### src/rtl/arb_pkg.sv
// ============================================================
// arb_pkg : shared types, defaults and mask helper for the arbiter
// Rev 1.0 : initial release
// ============================================================
`default_nettype none

package arb_pkg;

  localparam int DEF_N        = 8;
  localparam int DEF_MAX_HOLD = 16;
  localparam int MAXN         = 32;

  typedef enum logic [0:0] {
    IDLE = 1'b0,
    BUSY = 1'b1
  } state_t;

  // Mask of all indices strictly below idx; callers truncate to their own width.
  function automatic logic [MAXN-1:0] mask_below(input int unsigned idx);
    return (MAXN'(1) << idx) - MAXN'(1);
  endfunction

endpackage

`default_nettype wire

### src/rtl/msb_find.sv
// ============================================================
// msb_find : index of the highest set bit of vec, plus any-set flag
// Rev 1.0 : initial release
// ============================================================
`default_nettype none

module msb_find #(
  parameter int N    = 8,
  parameter int IDXW = $clog2(N)
) (
  input  logic [N-1:0]    vec,
  output logic [IDXW-1:0] idx,
  output logic            any
);

  // Ascending scan: the last set bit seen overwrites earlier ones.
  always_comb begin
    idx = '0;
    any = 1'b0;
    for (int i = 0; i < N; i++) begin
      if (vec[i]) begin
        idx = IDXW'(i);
        any = 1'b1;
      end
    end
  end

endmodule

`default_nettype wire

### src/rtl/rr_msb_arbiter.sv
// ============================================================
// rr_msb_arbiter : downward-rotating round-robin arbiter with hold timeout
// Rev 1.0 : initial release
// ============================================================
`default_nettype none

module rr_msb_arbiter
  import arb_pkg::*;
#(
  parameter int N        = DEF_N,
  parameter int MAX_HOLD = DEF_MAX_HOLD,
  parameter int IDXW     = $clog2(N)
) (
  input  logic            clock,
  input  logic            resetn,
  input  logic [N-1:0]    req,
  input  logic            done,
  output logic [N-1:0]    grant,
  output logic [IDXW-1:0] grant_idx,
  output logic            grant_valid
);

  localparam int HW = $clog2(MAX_HOLD);

  state_t          state;
  logic [IDXW-1:0] last_idx;
  logic [HW-1:0]   hold_cnt;

  logic [N-1:0]    mask_lo;
  logic [N-1:0]    masked;
  logic [IDXW-1:0] masked_idx;
  logic [IDXW-1:0] req_idx;
  logic            masked_any;
  logic            req_any;
  logic [IDXW-1:0] winner;
  logic            release_now;

  assign mask_lo = N'(mask_below(32'(last_idx)));
  assign masked  = req & mask_lo;

  msb_find #(.N(N), .IDXW(IDXW)) u_find_masked (
    .vec (masked),
    .idx (masked_idx),
    .any (masked_any)
  );

  msb_find #(.N(N), .IDXW(IDXW)) u_find_req (
    .vec (req),
    .idx (req_idx),
    .any (req_any)
  );

  // Prefer requesters below the last winner; wrap to the top otherwise.
  assign winner = masked_any ? masked_idx : req_idx;

  assign release_now = done || !req[grant_idx] || (hold_cnt == HW'(MAX_HOLD - 1));

  always_ff @(posedge clock or negedge resetn) begin
    if (!resetn) begin
      state       <= IDLE;
      grant       <= '0;
      grant_idx   <= '0;
      grant_valid <= 1'b0;
      last_idx    <= '0;
      hold_cnt    <= '0;
    end else begin
      case (state)
        IDLE: begin
          if (req_any) begin
            state       <= BUSY;
            grant       <= N'(1) << winner;
            grant_idx   <= winner;
            grant_valid <= 1'b1;
            last_idx    <= winner;
            hold_cnt    <= '0;
          end
        end
        BUSY: begin
          // grant_idx is left untouched on release.
          if (release_now) begin
            state       <= IDLE;
            grant       <= '0;
            grant_valid <= 1'b0;
            hold_cnt    <= '0;
          end else begin
            hold_cnt <= hold_cnt + HW'(1);
          end
        end
        default: begin
          state       <= IDLE;
          grant       <= '0;
          grant_valid <= 1'b0;
          hold_cnt    <= '0;
        end
      endcase
    end
  end

endmodule

`default_nettype wire

### config.mk
export PLATFORM = asap7
export DESIGN_NAME = rr_msb_arbiter
export DESIGN_NICKNAME = d
export VERILOG_FILES = /design/src/rtl/arb_pkg.sv /design/src/rtl/msb_find.sv /design/src/rtl/rr_msb_arbiter.sv
export SDC_FILE = /design/constraint.sdc
export NUM_CORES = 1
export LEC_CHECK = 0
export ABC_AREA = 1
export ABC_CLOCK_PERIOD_IN_PS = 315
export BUFFER_PORTS_ARGS = -buffer_cell BUFx4_ASAP7_75t_R
export CORE_ASPECT_RATIO = 1.1
export CORE_UTILIZATION = 40
export CORNER = BC
export DETAILED_ROUTE_END_ITERATION = 8
export PLACE_DENSITY_LB_ADDON = 0.08
export SETUP_SLACK_MARGIN = 50.0
export SYNTH_ARGS = -nofsm -noshare
export SYNTH_HDL_FRONTEND = slang
export SYNTH_SLANG_ARGS = --single-unit
### constraint.sdc
# times in ps, capacitances in fF
create_clock -name clock -period 315 [get_ports clock]
set_input_delay 47.25 -clock clock [delete_from_list [all_inputs] [get_ports clock]]
set_output_delay 47.25 -clock clock [all_outputs]
set_load 1 [all_outputs]
; ---- Word-level counts from Yosys, hierarchy flattened
; Cells that the tools add are included.
; Widths: inputs -> output; s select.
[op_classes]
reduce_logical = 5
n_eq_ne = 3
n_lt_le_gt_ge = 1
bitwise = 2
mux = 45
add_sub_neg = 2
shifts = 2
[ops]
columns = cell, count
row1 = $mux 3, 9
row2 = $mux 1, 23
row3 = $mux 8, 2
row4 = $pmux 8 s2, 1
row5 = $shl 1x3->8 const A, 2
row6 = $and 8x8->8, 1
row7 = $mux 2, 4
row8 = $mux 4, 2
row9 = $pmux 4 s2, 1
row10 = $sub 8x2->8 const B, 1
row11 = $add 4x1->4 const B, 1
row12 = $eq 4x4->1 const B, 1
row13 = $lt 3x4->1 const B, 1
row14 = $pmux 1 s2, 2
row15 = $reduce_and 2->1, 2
row16 = $bmux 1 s3, 1
row17 = $logic_or 1x1->1, 2
row18 = $ne 2x1->1 const B, 1
row19 = $ne 2x2->1 const B, 1
row20 = $logic_not 1->1, 1
row21 = $not 1->1, 1
[word_totals]
inputBits = 11
out_inout_bits = 12
word_cells = 65
register_bits = 17

; ---- Logic depth before layout (Yosys ltp)
[logic_depth]
depth_word = 15
depth_mapped = 10
ltp_nobuf = 10

; ---- Cells and area by module
; A second synthesis with hierarchy kept.
[unflattened]
cells_unflattened = 185
hier_area_um2 = 22.468
[by_module_without_submodules]
columns = mod, seq_area_each_um2, instances, area_each_um2, cells_each
row1 = rr_msb_arbiter, 6.444, 1, 18.852, 151
row2 = msb_find, 0.000, 2, 1.808, 17

; ---- Least setup slack after synthesis
; No wires, ideal clock.
[synth_timing]
path_kind = reg2reg
start = reg last_idx[1]
end = reg grant[2]
setup_time_ps = 15.3
path_buffers = 1
stages_incl_launch_ff = 11
period_less_slack_ps = 178.3
setup_slack_ps = 136.7
required_ps = 299.7
arrival_ps = 163.0
cell_sequence = DFFASRHQNx1 -> BUFx6f -> NOR2x2 -> NAND2x2 -> NAND2x2 -> NOR2x2 -> NAND2x1 -> NOR2x1 -> NOR2x1 -> NAND2x1 -> OAI21x1
[synth_between]
elab_chain_cells = 15
word_cells_on_any_way = 29
cone_classes = 1 x add/sub / 1 x eq/ne / 2 x shift / 20 x mux / 1 x bitwise / 4 x reduce/logical
[synth_lines]
columns = item, line
row1 = start: declaration, rr_msb_arbiter.sv:26  ; logic [IDXW-1:0] last_idx;
row2 = start signal: assignment, rr_msb_arbiter.sv:74  ; last_idx <= winner;
row3 = $shl 1x3->8, arb_pkg.sv:20  ; return (MAXN'(1) << idx) - MAXN'(1);
row4 = $sub 8x2->8, arb_pkg.sv:20
row5 = $and 8x8->8, rr_msb_arbiter.sv:39  ; assign masked = req & mask_lo;
row6 = $mux 1 (8 in a row), msb_find.sv:21  ; if (vec[i]) begin
row7 = $mux 3, rr_msb_arbiter.sv:54  ; assign winner = masked_any ? masked_idx : req_idx;
row8 = $shl 1x3->8, rr_msb_arbiter.sv:71  ; grant <= N'(1) << winner;
row9 = $mux 8, rr_msb_arbiter.sv:69  ; if (req_any) begin
row10 = $pmux 8 s2, rr_msb_arbiter.sv:67  ; case (state)
row11 = end signal: assignment, rr_msb_arbiter.sv:71
row12 = end: declaration, rr_msb_arbiter.sv:18  ; output logic [N-1:0] grant,
; Several ways; a longest one is shown, not always the timed one. The select of a mux whose other input is x is not followed.
; A chain may end at the register's enable or synchronous reset.

; ---- Final worst setup path
[layout_timing]
start = reg last_idx[1]
end = reg grant[3]
; Same word-level chain as after synthesis.

==> results.json <==
{
  "drt-vias-per-instance": 5.33,
  "p_switching_uw": 276,
  "dieArea_sq_um": 81.3,
  "m4_length_um": 18,
  "finClkSkew_ps": 2.81,
  "seq_power_share": 0.299,
  "synth_area_leaders": "DFFASRHQNx1 (33%), OAI21x1 (11%), NAND2x1 (11%), NAND2x2 (5.9%), AOI21x1 (5.9%)",
  "cts_setup_buffers": 0,
  "wl_um": 332,
  "cp.required_ps": 344,
  "cts_tree": "built",
  "path_class": "reg -> reg",
  "run_status": "completed",
  "power_uw": 551,
  "hold_viol_final": 0,
  "cp_cell_sequence": "NAND2x1 > AOI21x1 > NAND2x2 > NOR2x1 > AOI21x1 > INVx1 > NAND2x1 > OAI21x1",
  "synthAdderAreaFrac": 0,
  "cts_resized": 0,
  "critPathLaunchType": "register",
  "drt_iter0_markers": 12,
  "route.detailed.drc": 0,
  "clk_path_buf_depth": 2,
  "fin_nets": 202,
  "cts-root-buf": "BUFx2",
  "ant_nets": 0,
  "min_period_ps": 225,
  "grt_max_degree": 18,
  "synth_top_area_share": 0.327,
  "num_vias": 1290,
  "area_growth_pct": 20.9,
  "h-tree-depth": 1,
  "pwr-share-clk": 0.078,
  "syn_avg_cell_area_sq_um": 0.129,
  "io_pins": 23,
  "dp_hpwl_um": 281,
  "max-vdd-ir-drop_mv": 4.29,
  "placed_area_sq_um": 23.5,
  "synth_xor_xnor_area_share": 0.0163,
  "synth_comb_area_leader": "simple AND/OR/NAND/NOR gates",
  "yosys_warnings": 1,
  "syn_area_sq_um": 19.7,
  "m2Wirelength_um": 134,
  "cp_max_fo": 10,
  "grt_pass1_wl_um": 564,
  "cts.clk_slew.worst_paths_ps": 23,
  "cpPeakStageDelay_ps": 80,
  "start_util": 0.422,
  "cpMaxStageDelayCell": "DFFASRHQNx1",
  "cts_hold_buf": 0,
  "powerDensity_mw_per_mm2": 23100,
  "cp.arrival_ps": 255,
  "n_fill_cell": 284,
  "diodes": 0,
  "fp.dieW_um": 8.69,
  "cts.sinks": 17,
  "synth-seq-cells": 17,
  "placementRows": 26,
  "final_cell_mix": "NAND2x1 (24), INVx1 (23), BUFx4 (22), OAI21x1 (19)",
  "chipHeight_um": 9.36,
  "core_area_sq_um": 46.6,
  "drv_cap": 0,
  "wl_m3_um": 164,
  "final_max_slew_viol_count": 0,
  "numCtsBuffers": 3,
  "setup_viol": 0,
  "grt_use_total": 0.0539,
  "final_common_cell": "NAND2x1",
  "critPathCaptureType": "register",
  "p_sw_frac": 0.501,
  "dp.cells": 238,
  "worstMarginPinSlew_ps": 95.6,
  "timing.final.crit_share": 0.716,
  "combPwrFrac": 0.622,
  "maxSlewHeadroom": 0.701,
  "ys_seq_area_frac": 0.327,
  "final_layout_size_suffix_gt1_frac": 0.284,
  "rsz0062_at_grt": "no",
  "synth_compound_area_frac": 0.241,
  "synthDistinctLibCells": 26,
  "hold-worst-slack_ps": 14.0,
  "p_leak_nw": 11.8,
  "layout.cells.non_filler": 242,
  "design_area_sq_um": 23.8,
  "grt_overflow_total": 0,
  "syn_inst": 153,
  "first_pass_iters": 2,
  "clkLatencyLatePin_ps": 33,
  "tns_ps": 0,
  "gp_congestion": 0.492,
  "yosysTopAreaCell": "DFFASRHQNx1",
  "hp-class": "in -> async",
  "synth-simple-area-share": 0.303,
  "fmax_mhz": 4440,
  "avgRoutedWirePerCell_um": 1.37,
  "p_int_uw": 275,
  "first_global_vias": 1300,
  "portBuffers": 22
}
## stage by stage
step | util | setup WS [ps]
floorplan | - | 137
global placement | 0.505 | 92.7
detailed placement | 0.505 | 92.4
CTS | 0.511 | 89.2
global route | 0.511 | 81.0
finish | 0.511 | 89.6
## worst paths after layout
path / slack, ps / cells past startpoint / end / startpoint
worst max-delay path: 90 / 8 / grant[3] / last_idx[1]
worst min-delay path: 14 / 1 / grant[2] / resetn
worst max register to register: 90 / 8 / grant[3] / last_idx[1]
worst min register to register: 40 / 1 / hold_cnt[3] / hold_cnt[3]
max in group asynchronous: 288 / 1 / state / resetn
min in group clock: 40 / 1 / hold_cnt[3] / hold_cnt[3]
## synthesized netlist by cell type
| cell type | instances |
|---|---|
| AND3x1 | 1 |
| AO21x1 | 7 |
| AOI21x1 | 10 |
| BUFx2 | 1 |
| BUFx4f | 1 |
| BUFx6f | 3 |
| DFFASRHQNx1 | 17 |
| INVx1 | 23 |
| INVx2 | 4 |
| INVx3 | 3 |
| INVx4 | 1 |
| NAND2x1 | 24 |
| NAND2x2 | 8 |
| NAND3x1 | 3 |
| NOR2x1 | 12 |
| NOR2x2 | 3 |
| NOR3x2 | 1 |
| OA211x2 | 1 |
| OA21x2 | 2 |
| OAI21x1 | 19 |
| OAI22x1 | 3 |
| OR2x2 | 2 |
| OR2x6 | 1 |
| TIEHIx1 | 1 |
| XNOR2x2 | 1 |
| XOR2x2 | 1 |
## power groups by stage
| stage | combinational [mW] | sequential [mW] | clock, mW |
|---|---|---|---|
| 2_1_floorplan | 0.320 | 0.135 | 0 |
| 3_3_place_gp | 0.344 | 0.167 | 0 |
| 3_5_place_dp | 0.346 | 0.168 | 0 |
| 4_1_cts | 0.346 | 0.165 | 0.0433 |
| 5_1_grt | 0.361 | 0.168 | 0.0453 |
| 6_report | 0.343 | 0.165 | 0.0431 |
## cell families after synthesis
group                  after synthesis
other                                1
AND/OR/NAND/NOR                     55
AO/OA/AOI/OAI                       42
flip-flops                          17
XOR/XNOR                             2
buffers and inverters               36
## critical path: cells and delay by family (launching register included)
family / cells / cell delay [ps]
flops: 1 / 80
simple gates: 4 / 79
buf+inv: 1 / 17
compound gates: 3 / 43
## sequential cells by signal, summed over array words and instances (netlist names)
| register | flops |
|---|---|
| grant_valid | 1 |
| grant | 8 |
| hold_cnt | 4 |
| state | 1 |
| last_idx | 3 |
## area by class of cell
class	instances	area, sq um	area share
Multi-Input combinational cell	99	11.0	0.463
Clock buffer	4	0.292	0.0122
Inverter	31	1.55	0.0649
Timing Repair Buffer	22	2.25	0.0942
Tie cell	17	0.744	0.0312
Tap cell	52	1.52	0.0636
Sequential cell	17	6.44	0.271
## per-layer routing
metal  vias up  GRT usage  share of wire
M1         528          -              -
M2         707      0.115           0.40
M6           0          0              0
M4          13    0.00905          0.054
M5           0     0.0238          0.042
M3          42      0.114           0.49
M7           -          0              0
No activity file was read; power rests on OpenSTA's default activity.
